$ cat config.mk
export PLATFORM = ihp-sg13g2
export DESIGN_NAME = if_stage
export DESIGN_NICKNAME = d
export VERILOG_FILES = /design/src/rtl/if_stage.sv
export SDC_FILE = /design/constraint.sdc
export NUM_CORES = 1
export LEC_CHECK = 0
export BUFFER_PORTS_ARGS = -buffer_cell sg13g2_buf_2
export CORE_UTILIZATION = 59
export DETAILED_ROUTE_END_ITERATION = 8
export MAX_ROUTING_LAYER = Metal4
export PLACE_DENSITY = 0.93
export SETUP_SLACK_MARGIN = 0.02
export SYNTH_ARGS = -nofsm -noshare
export SYNTH_HDL_FRONTEND = slang
export SYNTH_SLANG_ARGS = --single-unit
$ cat constraint.sdc
create_clock -name clk -period 6.4 [get_ports clk]
set_input_delay 1.28 -clock clk [delete_from_list [all_inputs] [get_ports clk]]
set_output_delay 1.28 -clock clk [all_outputs]
set_load 0.02 [all_outputs]
$ cat src/rtl/if_stage.sv
// rtl/if_stage.sv - MIPS R2000 instruction-fetch stage with PC, pending redirect and IF/ID register
// Redirects never flush: the word in flight when a redirect arrives is the delay slot.
module if_stage #(
    parameter logic [31:0] RESET_PC = 32'h0000_0000,
    parameter logic [31:0] NOP_INST = 32'h0000_0000
) (
    input  logic        clk,
    input  logic        rst,
    input  logic        stall_in,
    input  logic        flush_in,
    input  logic        redirect_in,
    input  logic [31:0] redirect_pc_in,
    output logic [31:0] imem_addr_out,
    input  logic [31:0] imem_rdata_in,
    output logic [31:0] inst_out,
    output logic [31:0] pc_out,
    output logic [31:0] pc4_out,
    output logic        valid_out
);

    logic [31:0] r_pc;
    logic        r_pend_v;
    logic [31:0] r_pend_pc;
    logic [31:0] r_inst;
    logic [31:0] r_pc_out;
    logic [31:0] r_pc4;
    logic        r_valid;

    logic [31:0] w_inc;
    logic [31:0] w_target;

    assign w_inc    = r_pc + 32'd4;
    assign w_target = {redirect_pc_in[31:2], 2'b00};

    // A redirect seen during a stall is parked so the delay slot still issues first.
    always_ff @(posedge clk or posedge rst) begin
        if (rst) begin
            r_pc      <= RESET_PC;
            r_pend_v  <= 1'b0;
            r_pend_pc <= 32'h0000_0000;
        end else if (redirect_in) begin
            if (!stall_in) begin
                r_pc     <= w_target;
                r_pend_v <= 1'b0;
            end else begin
                r_pend_v  <= 1'b1;
                r_pend_pc <= w_target;
            end
        end else if (r_pend_v && !stall_in) begin
            r_pc     <= r_pend_pc;
            r_pend_v <= 1'b0;
        end else if (!stall_in) begin
            r_pc <= w_inc;
        end
    end

    always_ff @(posedge clk or posedge rst) begin
        if (rst) begin
            r_inst   <= NOP_INST;
            r_pc_out <= 32'h0000_0000;
            r_pc4    <= 32'h0000_0000;
            r_valid  <= 1'b0;
        end else if (flush_in) begin
            r_inst  <= NOP_INST;
            r_valid <= 1'b0;
        end else if (!stall_in) begin
            r_inst   <= imem_rdata_in;
            r_pc_out <= r_pc;
            r_pc4    <= w_inc;
            r_valid  <= 1'b1;
        end
    end

    assign imem_addr_out = r_pc;
    assign inst_out      = r_inst;
    assign pc_out        = r_pc_out;
    assign pc4_out       = r_pc4;
    assign valid_out     = r_valid;

endmodule

==> results.ini, run 1 <==
[status]
outcome = finished with violations
violations = fanout limit

[clock_network]
cts_tree = built
clock_latency_ns = 0.38
numCtsBuffers = 49
cts_setup_buffers = 0
clockBufferDepth = 3
root_buffer = buf_8
cts_resized = 0
clk_pin_slew_ns = 0.03
cts-htree-levels = 5
ctsHoldBuffers = 0
clock-sinks = 154

[floorplan]
dieWidth_um = 187
die_h_um = 187
taps = 0
core_area_sq_um = 22400
die_area_sq_um = 35100
rows = 39
initial_utilization = 0.612
ioPinCount = 198

[min_path]
hold_class = reg -> reg

[final_layout]
fill_cells = 879
area_growth_pct = 22.8
drive_above_1_share = 0.241
fin_util = 0.751
fin_nets = 1077
antenna_cells = 0

[global_routing]
grt_max_degree = 17
grtUsagemetal3 = 0.174
antenna_found_initial = 0
grt_pass1_vias = 6614
grtUsagemetal4 = 0.00227
grt_overflow = 0
grt_pass1_wl_um = 46400
groute.layer.metal2.usage = 0.291
busiest_layer = Metal2
gr-usage-all-layers = 0.157

[worst_setup_path]
cp_top_family = buffers and inverters
crit_path_cell_trace = buf_2, nor2_1, buf_1, buf_1, buf_1, buf_1, mux2_1
crit_path_start_kind = input port
crit_required_ns = 6.66
setup.worst_path.end_class = flip-flop
crit_slowest_cell = nor2_1
cp_data_arrival_time_ns = 2.81
crit_fanout = 8
crit_type = in -> reg
cpPeakStageDelay_ns = 0.43
path_buf_inv = 5
crit_top_cell = buf_1

[yosys]
synthXorXnorAreaFrac = 0.0308
synth_comb_area_leader = simple AND/OR/NAND/NOR gates
syn_area_per_cell_sq_um = 18.2
ys_types = 34
ys_seq_area_frac = 0.552
synth_seq_cells = 154
synth_compound_area_frac = 0.119
syn_inst = 753
yosys.area_share.simple = 0.146
muxShareOfSynthArea = 0.0796
syn_area_sq_um = 13700
synthesis.yosys.warnings = 1
synth_flop_cell = dfrbpq_1

[sta]
relSlewSlack = 0.780
rsz0062_at_grt = false
fin_tns_setup_ns = 0
hold_violations = 0
finalCritPeriodShare = 0.398
final_max_slew_viol_count = 0
max_slew.worst_pin.slew_ns = 0.552
fmax_ghz = 0.392
fin_crit_ns = 2.55
drv_fanout = 1
setup_viol = 0
skew_ns = 0.0163

[drt]
drc = 0
via_count = 6381
totalWireLength_um = 30100
wl_per_cell_um = 29.7
antenna_left = 0
drtIter0Drc = 429
via_per_inst = 6.31
detail_route.first_pass.iterations = 4

[place]
gp_congestion = 0.727
io_buffers = 189
post-dp-hpwl_um = 22800

[pwr]
ir_drop_mv = 2.06
p_per_area_nw_per_um2 = 179
p_leak_nw = 493

[job]
cap_violations = 0

==> state kept, by name, summed over array words and instances, names as in the netlist <==
name           count
inst_out          32
imem_addr_out     30
pc4_out           30
pc_out            30
r_pend_pc         30
r_pend_v           1
valid_out          1
==> stage by stage <==
step	area, sq um	hold WS, ns	worst slack [ns]	cells	total power [mW]
2_1_floorplan	13700	0.263	2.29	758	1.80
3_3_place_gp	15300	0.272	3.52	957	1.92
3_5_place_dp	15300	0.278	3.48	957	1.94
4_1_cts	16800	0.285	3.88	1012	3.01
5_1_grt	16800	0.298	3.75	1012	3.10
6_report	16800	0.288	3.85	1012	3.00
==> worst paths after layout <==
| check | startpoint | endpoint | slack (ns) | cells past startpoint |
|---|---|---|---|---|
| setup / recovery | flush_in | pc_out[23] | 3.85 | 7 |
| hold / removal | r_pend_pc[17] | r_pend_pc[17] | 0.29 | 2 |
| setup reg to reg | imem_addr_out[6] | pc4_out[31] | 4.40 | 5 |
| hold reg to reg | r_pend_pc[17] | r_pend_pc[17] | 0.29 | 2 |
| max in group asynchronous | rst | r_pend_pc[8] | 4.16 | 6 |
| min in group asynchronous | rst | pc4_out[15] | 1.27 | 2 |
==> synthesized netlist by cell type (6+ instances only) <==
cell type / count / area share
inv_1: 26 / 0.010
nand3b_1: 6 / 0.0056
a21oi_1: 105 / 0.070
mux2_1: 60 / 0.080
xnor2_1: 12 / 0.013
a21o_1: 14 / 0.013
nand2_1: 92 / 0.049
buf_1: 60 / 0.032
nand4_1: 12 / 0.0096
o21ai_1: 30 / 0.020
xor2_1: 17 / 0.018
nand2b_1: 7 / 0.0046
a221oi_1: 7 / 0.0074
buf_4: 6 / 0.0064
nor3_1: 14 / 0.0093
buf_8: 12 / 0.021
a22oi_1: 12 / 0.0095
nand3_1: 27 / 0.018
dfrbpq_1: 154 / 0.55
nor2_1: 48 / 0.025
==> cell usage in the layout (no fill, tap or decap), types with 3 or more instances in the layout <==
cell type / Yosys / routed
buf_2: 4 / 189
dfrbpq_1: 154 / 154
a21oi_1: 105 / 105
nand2_1: 92 / 92
buf_1: 60 / 92
mux2_1: 60 / 60
nor2_1: 48 / 48
buf_8: 12 / 33
inv_1: 26 / 32
o21ai_1: 30 / 30
nand3_1: 27 / 27
xor2_1: 17 / 17
buf_16: 0 / 16
nor3_1: 14 / 14
a21o_1: 14 / 14
xnor2_1: 12 / 12
nand4_1: 12 / 12
a22oi_1: 12 / 12
nand2b_1: 7 / 7
a221oi_1: 7 / 7
nand3b_1: 6 / 6
tielo: 1 / 6
or4_1: 4 / 4
nor2b_1: 4 / 4
or2_1: 3 / 3
and3_1: 3 / 3
==> power breakdown <==
group          internal, mW  switching, mW
combinational         0.163          0.215
sequential             1.47         0.0773
clock                 0.743          0.328
total                  2.38          0.620
==> cells by family (layout without fill, tap and decap cells) <==
logic type / Yosys count / in the layout
xor+xnor: 29 / 29
other cells: 1 / 6
buf+inv: 108 / 362
mux: 60 / 60
simple gates: 233 / 233
compound gates: 168 / 168
flops: 154 / 154
==> metal layers <==
layer	routed length [um]	vias up
Metal2	15400	2952
Metal3	13200	233
Metal4	1460	0
Metal1	-	3196
Metal5	0	-
==> worst register-to-register path, delay by kind of cell (launching register included) <==
| family | cells | stage delay (ns) |
|---|---|---|
| DFF | 1 | 0.27 |
| AOI/OAI and AO/OA | 1 | 0.13 |
| and+or+nand+nor | 3 | 1.26 |
| xor gates and xnor gates | 1 | 0.19 |
==> final cells by class <==
class,count,area [sq um],area share
multi-input cells,490,5140,0.306
clock buffers,49,1500,0.0896
tie cells,6,43.5,0.00259
flip-flops and latches,154,7540,0.449
clock inverters,6,32.7,0.00195
repair buffers,281,2380,0.142
inverters,26,142,0.00843
Power figures use the tool's default switching activity.
==> run 2, diff against run 1 <==
Settings changed: ABC_AREA set to 1, CORE_UTILIZATION 59 to 48, PLACE_DENSITY 0.93 to 0.83.
Clock period 6.4 ns to 2.32 ns, I/O delays scaled along.
==> results.ini, run 2 <==
[clock_network]
cts_tree = built  ; unchanged
cts-htree-levels = 5  ; unchanged
clockBufferDepth = 3  ; unchanged
root_buffer = buf_8  ; unchanged
numCtsBuffers = 49  ; unchanged
clock_latency_ns = 0.36  ; was 0.38 ns
ctsHoldBuffers = 0  ; unchanged
clock-sinks = 154  ; unchanged
clk_pin_slew_ns = 0.03  ; about the same

[sta]
skew_ns = 0.00448  ; was 0.0163 ns
drv_fanout = 1  ; unchanged
fmax_ghz = 0.457
setup_viol = 0  ; unchanged
hold_violations = 0  ; unchanged
max_slew.worst_pin.slew_ns = 0.462  ; was 0.552 ns
rsz0062_at_grt = true  ; was false
setup_slack_ns = 0.130  ; was 3.85 ns
fin_crit_ns = 2.19
fin_tns_setup_ns = 0  ; unchanged
final_max_slew_viol_count = 0  ; unchanged
relSlewSlack = 0.816  ; was 0.780
finalCritPeriodShare = 0.944

[yosys]
ys_seq_area_frac = 0.604  ; was 0.552
synth_largest_area_cell = dfrbpq_1  ; unchanged
syn_area_per_cell_sq_um = 18.1  ; was 18.2 sq um
synth_area_leaders = dfrbpq_1, mux2_1, a21oi_1, o21ai_1, inv_1  ; was dfrbpq_1, mux2_1, a21oi_1, nand2_1, buf_1
syn_inst = 692  ; was 753
synth_top_cells_by_count = dfrbpq_1, a21oi_1, inv_1  ; was dfrbpq_1, a21oi_1, nand2_1
synth_most_common_cell = dfrbpq_1  ; unchanged
synth_seq_cells = 154  ; unchanged
ys_types = 23  ; was 34
synth_top_area_frac = 0.604  ; was 0.552
synth_flop_cell = dfrbpq_1  ; unchanged
synthesis.yosys.warnings = 1  ; unchanged
syn_area_sq_um = 12500  ; was 13700 sq um

[floorplan]
dieWidth_um = 196  ; was 187 um
core_area_sq_um = 25500  ; was 22400 sq um
ioPinCount = 198  ; unchanged
taps = 0  ; unchanged
die_area_sq_um = 38600  ; was 35100 sq um
rows = 42  ; was 39
initial_utilization = 0.490  ; was 0.612
die_h_um = 196  ; was 187 um

[final_layout]
stdcell_count = 1012  ; unchanged
fill_cells = 1214  ; was 879
area_growth_pct = 31.6  ; was 22.8%
design_area_sq_um = 16400  ; was 16800 sq um
antenna_cells = 0  ; unchanged
drive_above_1_share = 0.275  ; was 0.241
final_cell_mix = buf_2, dfrbpq_1, buf_1  ; was buf_2, dfrbpq_1, a21oi_1
largest_reg_flops = 32  ; unchanged
fin_nets = 1077  ; unchanged
mostFrequentLayoutCell = buf_2  ; unchanged

[worst_setup_path]
reg2reg_from = imem_addr_out[3]  ; was imem_addr_out[6]
crit_path_start_kind = flip-flop  ; was input port
reg2regPathDepth = 18  ; was 5
crit_required_ns = 2.57  ; was 6.66 ns
setup.worst_path.end_class = flip-flop  ; unchanged
regToRegEndpoint = pc4_out[27]  ; was pc4_out[31]
r2r_slack_ns = 0.13  ; was 4.40 ns
crit_fanout = 7  ; was 8
cp_data_arrival_time_ns = 2.44  ; was 2.81 ns
crit_type = reg -> reg  ; was in -> reg

[drt]
via_per_inst = 5.73  ; was 6.31
detail_route.first_pass.iterations = 4  ; unchanged
drt-metal2-wl_um = 14600  ; was 15400 um
dr_wl_metal4_um = 686  ; was 1460 um
drc = 0  ; unchanged
wl_per_cell_um = 27.8  ; was 29.7 um
drtIter0Drc = 301  ; was 429
via_count = 5801  ; was 6381
totalWireLength_um = 28200  ; was 30100 um
antenna_left = 0  ; unchanged
wl_metal3_um = 12900  ; was 13200 um

[pwr]
finalPower_mw = 8.11  ; was 3.00 mW
comb_power_share = 0.124  ; was 0.126
clkPwrFrac = 0.365  ; was 0.357
p_per_area_nw_per_um2 = 493  ; was 179 nW/um^2
power_switching_share = 0.203  ; was 0.206
p_switching_mw = 1.65  ; was 0.620 mW
seqPwrFrac = 0.511  ; was 0.517
ir_drop_mv = 5.54  ; was 2.06 mV
p_leak_nw = 699  ; was 493 nW
power.internal_mw = 6.46  ; was 2.38 mW

[status]
outcome = finished with violations  ; unchanged
violations = fanout limit  ; unchanged

[place]
post-dp-hpwl_um = 21400  ; was 22800 um
io_buffers = 189  ; unchanged
gp_congestion = 0.675  ; was 0.727
dp_cells = 940  ; was 957
place_area_sq_um = 14700  ; was 15300 sq um
pre_cts_ws_ns = -0.142  ; was 3.48 ns

[global_routing]
grt_pass1_vias = 6136  ; was 6614
antenna_found_initial = 0  ; unchanged
gr-usage-all-layers = 0.133  ; was 0.157
grt_pass1_wl_um = 43000  ; was 46400 um
grt_overflow = 0  ; unchanged
grt_max_degree = 17  ; unchanged

[min_path]
hold_depth = 2  ; unchanged
min_to = valid_out  ; was r_pend_pc[17]
hold_class = in -> reg  ; was reg -> reg
hp-start = flush_in  ; was r_pend_pc[17]

[job]
cap_violations = 0  ; unchanged

## run 2: how the worst max path moves through the flow
stage | from | end | slack, ns
finish | imem_addr_out[3] | pc4_out[27] | 0.13
global route | imem_addr_out[3] | imem_addr_out[28] | -0.06
CTS | imem_addr_out[2] | imem_addr_out[28] | -0.03
detailed placement | imem_addr_out[3] | imem_addr_out[28] | -0.14
global placement | imem_addr_out[3] | imem_addr_out[28] | -0.03
floorplan | imem_addr_out[2] | imem_addr_out[28] | -0.11
## run 2: cell families after synthesis
kind of cell / share of synthesized area
AO/OA/AOI/OAI: 0.148
flip-flops: 0.604
buffers and inverters: 0.0730
AND/OR/NAND/NOR: 0.0768
multiplexers: 0.0784
XOR/XNOR: 0.0197
other: 0.000581
## run 2: area by class of cell
class	instances	area [sq um]	area share
clock buffer	49	1500	0.0914
clock inverter	6	32.7	0.00199
inverter	103	573	0.0349
multi-input combinational	386	4070	0.248
sequential	154	7550	0.459
tie	6	43.5	0.00265
timing repair buffer	308	2670	0.162
## run 2: layer usage
metal   global-route usage  part of all wire  up-vias
Metal2               0.233              0.52     2652
Metal1                   -                 -     3053
Metal4            0.000691             0.024        0
Metal3               0.159              0.46       96
Metal5                   -                 0        -
## run 2: metrics by stage
| step | utilization | hold slack [ns] |
|---|---|---|
| after floorplan | - | 0.271 |
| after global placement | 0.577 | 0.275 |
| after detailed placement | 0.577 | 0.282 |
| after CTS | 0.642 | 0.233 |
| after global routing | 0.644 | 0.224 |
| final | 0.644 | 0.254 |
## run 2: what timing repair did
action	CTS	global route
gates cloned	0	0
pin swaps	12	13
setup buffers	13	5
endpoints found under the setup margin	11	20
gates resized for setup	7	11
## run 2: power by group through the flow
stage	combinational, mW	sequential (mW)	clock [mW]
detailed placement	0.987	4.17	0
global route	1.09	4.18	3.09
finish	1.00	4.15	2.96
floorplan	0.392	4.32	0
global placement	0.968	4.16	0
CTS	1.01	4.15	2.97
## run 2: worst max-delay path, stage by stage, from the launching register on
cell      delay [ns]
dfrbpq_2        0.19
nand2_2         0.06
nor3_2          0.11
nand4_1         0.11
buf_2           0.12
nor3_2          0.10
nand4_1         0.10
buf_2           0.11
nor3_2          0.10
nand4_1         0.10
buf_2           0.11
nor3_2          0.09
nand4_1         0.16
nor3_2          0.12
buf_8           0.11
buf_2           0.09
xnor2_1         0.10
buf_1           0.10
mux2_1          0.09
==> run 3, diff against run 2 <==
Settings changed: ABC_AREA 1 to unset, CORE_UTILIZATION 48 to 49.
==> results.ini, run 3 (same netlist as run 1, synthesis figures left out) <==
[final_layout]
fin_util = 0.624  ; was 0.644
area_growth_pct = 23.5  ; was 31.6%
drive_above_1_share = 0.250  ; was 0.275
design_area_sq_um = 16900  ; was 16400 sq um
mostFrequentLayoutCell = buf_2  ; unchanged
antenna_cells = 0  ; unchanged
fin_nets = 1087  ; was 1077
largest_reg_flops = 32  ; unchanged
final_cell_mix = buf_2, dfrbpq_1, a21oi_1  ; was buf_2, dfrbpq_1, buf_1
stdcell_count = 1022  ; was 1012

[sta]
setup_slack_ns = 0.596  ; was 0.130 ns
drv_fanout = 1  ; unchanged
finalCritPeriodShare = 0.743  ; was 0.944
setup_viol = 0  ; unchanged
rsz0062_at_grt = false  ; was true
holdWs_ns = 0.276  ; was 0.254 ns
fmax_ghz = 0.580  ; was 0.457 GHz
final_max_slew_viol_count = 0  ; unchanged
skew_ns = 0.0245  ; was 0.00448 ns
fin_tns_setup_ns = 0  ; unchanged
hold_violations = 0  ; unchanged
relSlewSlack = 0.856  ; was 0.816
fin_crit_ns = 1.72  ; was 2.19 ns
max_slew.worst_pin.slew_ns = 0.362  ; was 0.462 ns

[drt]
wl_per_cell_um = 29.2  ; was 27.8 um
totalWireLength_um = 29800  ; was 28200 um
drc = 0  ; unchanged
drt-metal2-wl_um = 15000  ; was 14600 um
via_per_inst = 6.06  ; was 5.73
via_count = 6191  ; was 5801
antenna_left = 0  ; unchanged
drtIter0Drc = 363  ; was 301
dr_wl_metal4_um = 933  ; was 686 um
detail_route.first_pass.iterations = 5  ; was 4
wl_metal3_um = 13900  ; was 12900 um

[worst_setup_path]
crit_path_start_kind = flip-flop  ; unchanged
crit_top_cell = nand4_1  ; was nor3_2
setup.worst_path.end_class = flip-flop  ; unchanged
crit_fanout = 7  ; unchanged
cp_data_arrival_time_ns = 1.95  ; was 2.44 ns
crit_path_cell_trace = nand4_1, nor4_2, nand4_1, xor2_1, o21ai_1  ; was nand2_2, nor3_2, nand4_1, buf_2, nor3_2, nand4_1, buf_2, nor3_2, nand4_1, buf_2, nor3_2, nand4_1, nor3_2, buf_8, buf_2, xnor2_1, buf_1, mux2_1
cpPeakStageDelay_ns = 0.35  ; was 0.19 ns
crit_required_ns = 2.55  ; was 2.57 ns
crit_type = reg -> reg  ; unchanged
crit_slowest_cell = nor4_2  ; was dfrbpq_2

[global_routing]
grt_max_degree = 17  ; unchanged
grt_pass1_wl_um = 45800  ; was 43000 um
antenna_found_initial = 0  ; unchanged
grt_overflow = 0  ; unchanged
grt_pass1_vias = 6553  ; was 6136
gr-usage-all-layers = 0.135  ; was 0.133

[place]
pre_cts_ws_ns = 0.604  ; was -0.142 ns
io_buffers = 189  ; unchanged
gp_congestion = 0.719  ; was 0.675
place_area_sq_um = 15400  ; was 14700 sq um
dp_cells = 967  ; was 940
post-dp-hpwl_um = 23000  ; was 21400 um

[clock_network]
cts_setup_buffers = 0  ; was 13
numCtsBuffers = 49  ; unchanged
cts_resized = 0  ; was 7
root_buffer = buf_8  ; unchanged
ctsHoldBuffers = 0  ; unchanged
clockBufferDepth = 3  ; unchanged
clk_pin_slew_ns = 0.02  ; was 0.03 ns
clock_latency_ns = 0.38  ; was 0.36 ns
cts-htree-levels = 5  ; unchanged
clock-sinks = 154  ; unchanged
cts_tree = built  ; unchanged

[floorplan]
die_area_sq_um = 40800  ; was 38600 sq um
ioPinCount = 198  ; unchanged
initial_utilization = 0.505  ; was 0.490
die_h_um = 202  ; was 196 um
dieWidth_um = 202  ; was 196 um
core_area_sq_um = 27100  ; was 25500 sq um
taps = 0  ; unchanged
rows = 43  ; was 42

[status]
violations = fanout limit  ; unchanged
outcome = finished with violations  ; unchanged

[min_path]
hold_class = in -> reg  ; unchanged

[pwr]
p_per_area_nw_per_um2 = 489  ; was 493 nW/um^2
p_leak_nw = 765  ; was 699 nW
finalPower_mw = 8.26  ; was 8.11 mW
ir_drop_mv = 11.8  ; was 5.54 mV

[job]
cap_violations = 0  ; unchanged

==> run 3: changes by cell type in the layout (fill, tap and decap cells not counted), sizes merged, moves of 6 or more <==
cell	change
mux2	+6
a22oi	-13
nand2	+45
nand2b	+6
buf	-17
nand4	+6
a21o	+12
nand3	+21
a221oi	+6
inv	-77
o21ai	-32
nor3	+11
nand3b	+6
xor2	+16
==> run 3: final timing paths <==
| kind | slack (ns) | start | to | depth (start not counted) |
|---|---|---|---|---|
| max | 0.60 | imem_addr_out[7] | pc4_out[31] | 5 |
| min | 0.28 | imem_rdata_in[27] | inst_out[27] | 3 |
| max reg2reg | 0.60 | imem_addr_out[7] | pc4_out[31] | 5 |
| min reg2reg | 0.29 | inst_out[28] | inst_out[28] | 2 |
| max in group asynchronous | 1.28 | rst | pc_out[27] | 5 |
| min in group asynchronous | 0.38 | rst | pc_out[15] | 2 |
==> run 3: area by class of cell <==
type / instances / area [sq um]
clock inverters: 6 / 32.7
flip-flops and latches: 154 / 7540
repair buffers: 291 / 2480
inverters: 26 / 143
fillers: 1326 / 10200
tie cells: 6 / 43.5
multi-input cells: 490 / 5140
clock buffers: 49 / 1500
==> run 3: metal layers <==
metal,share of wire,track usage,vias up
Metal5,0,-,-
Metal4,0.031,0.00584,0
Metal3,0.47,0.160,145
Metal2,0.50,0.232,2832
Metal1,-,-,3214
==> run 3: critical path, delay by kind of cell (launching register included) <==
kind | cells | cell delay [ns]
simple gates | 3 | 1.02
flops | 1 | 0.26
xor+xnor | 1 | 0.17
compound gates | 1 | 0.11
==> run 3: power by group <==
part	internal (mW)	switching (mW)	total (mW)
clock	2.05	0.887	2.94
combinational	0.456	0.595	1.05
sequential	4.07	0.198	4.27
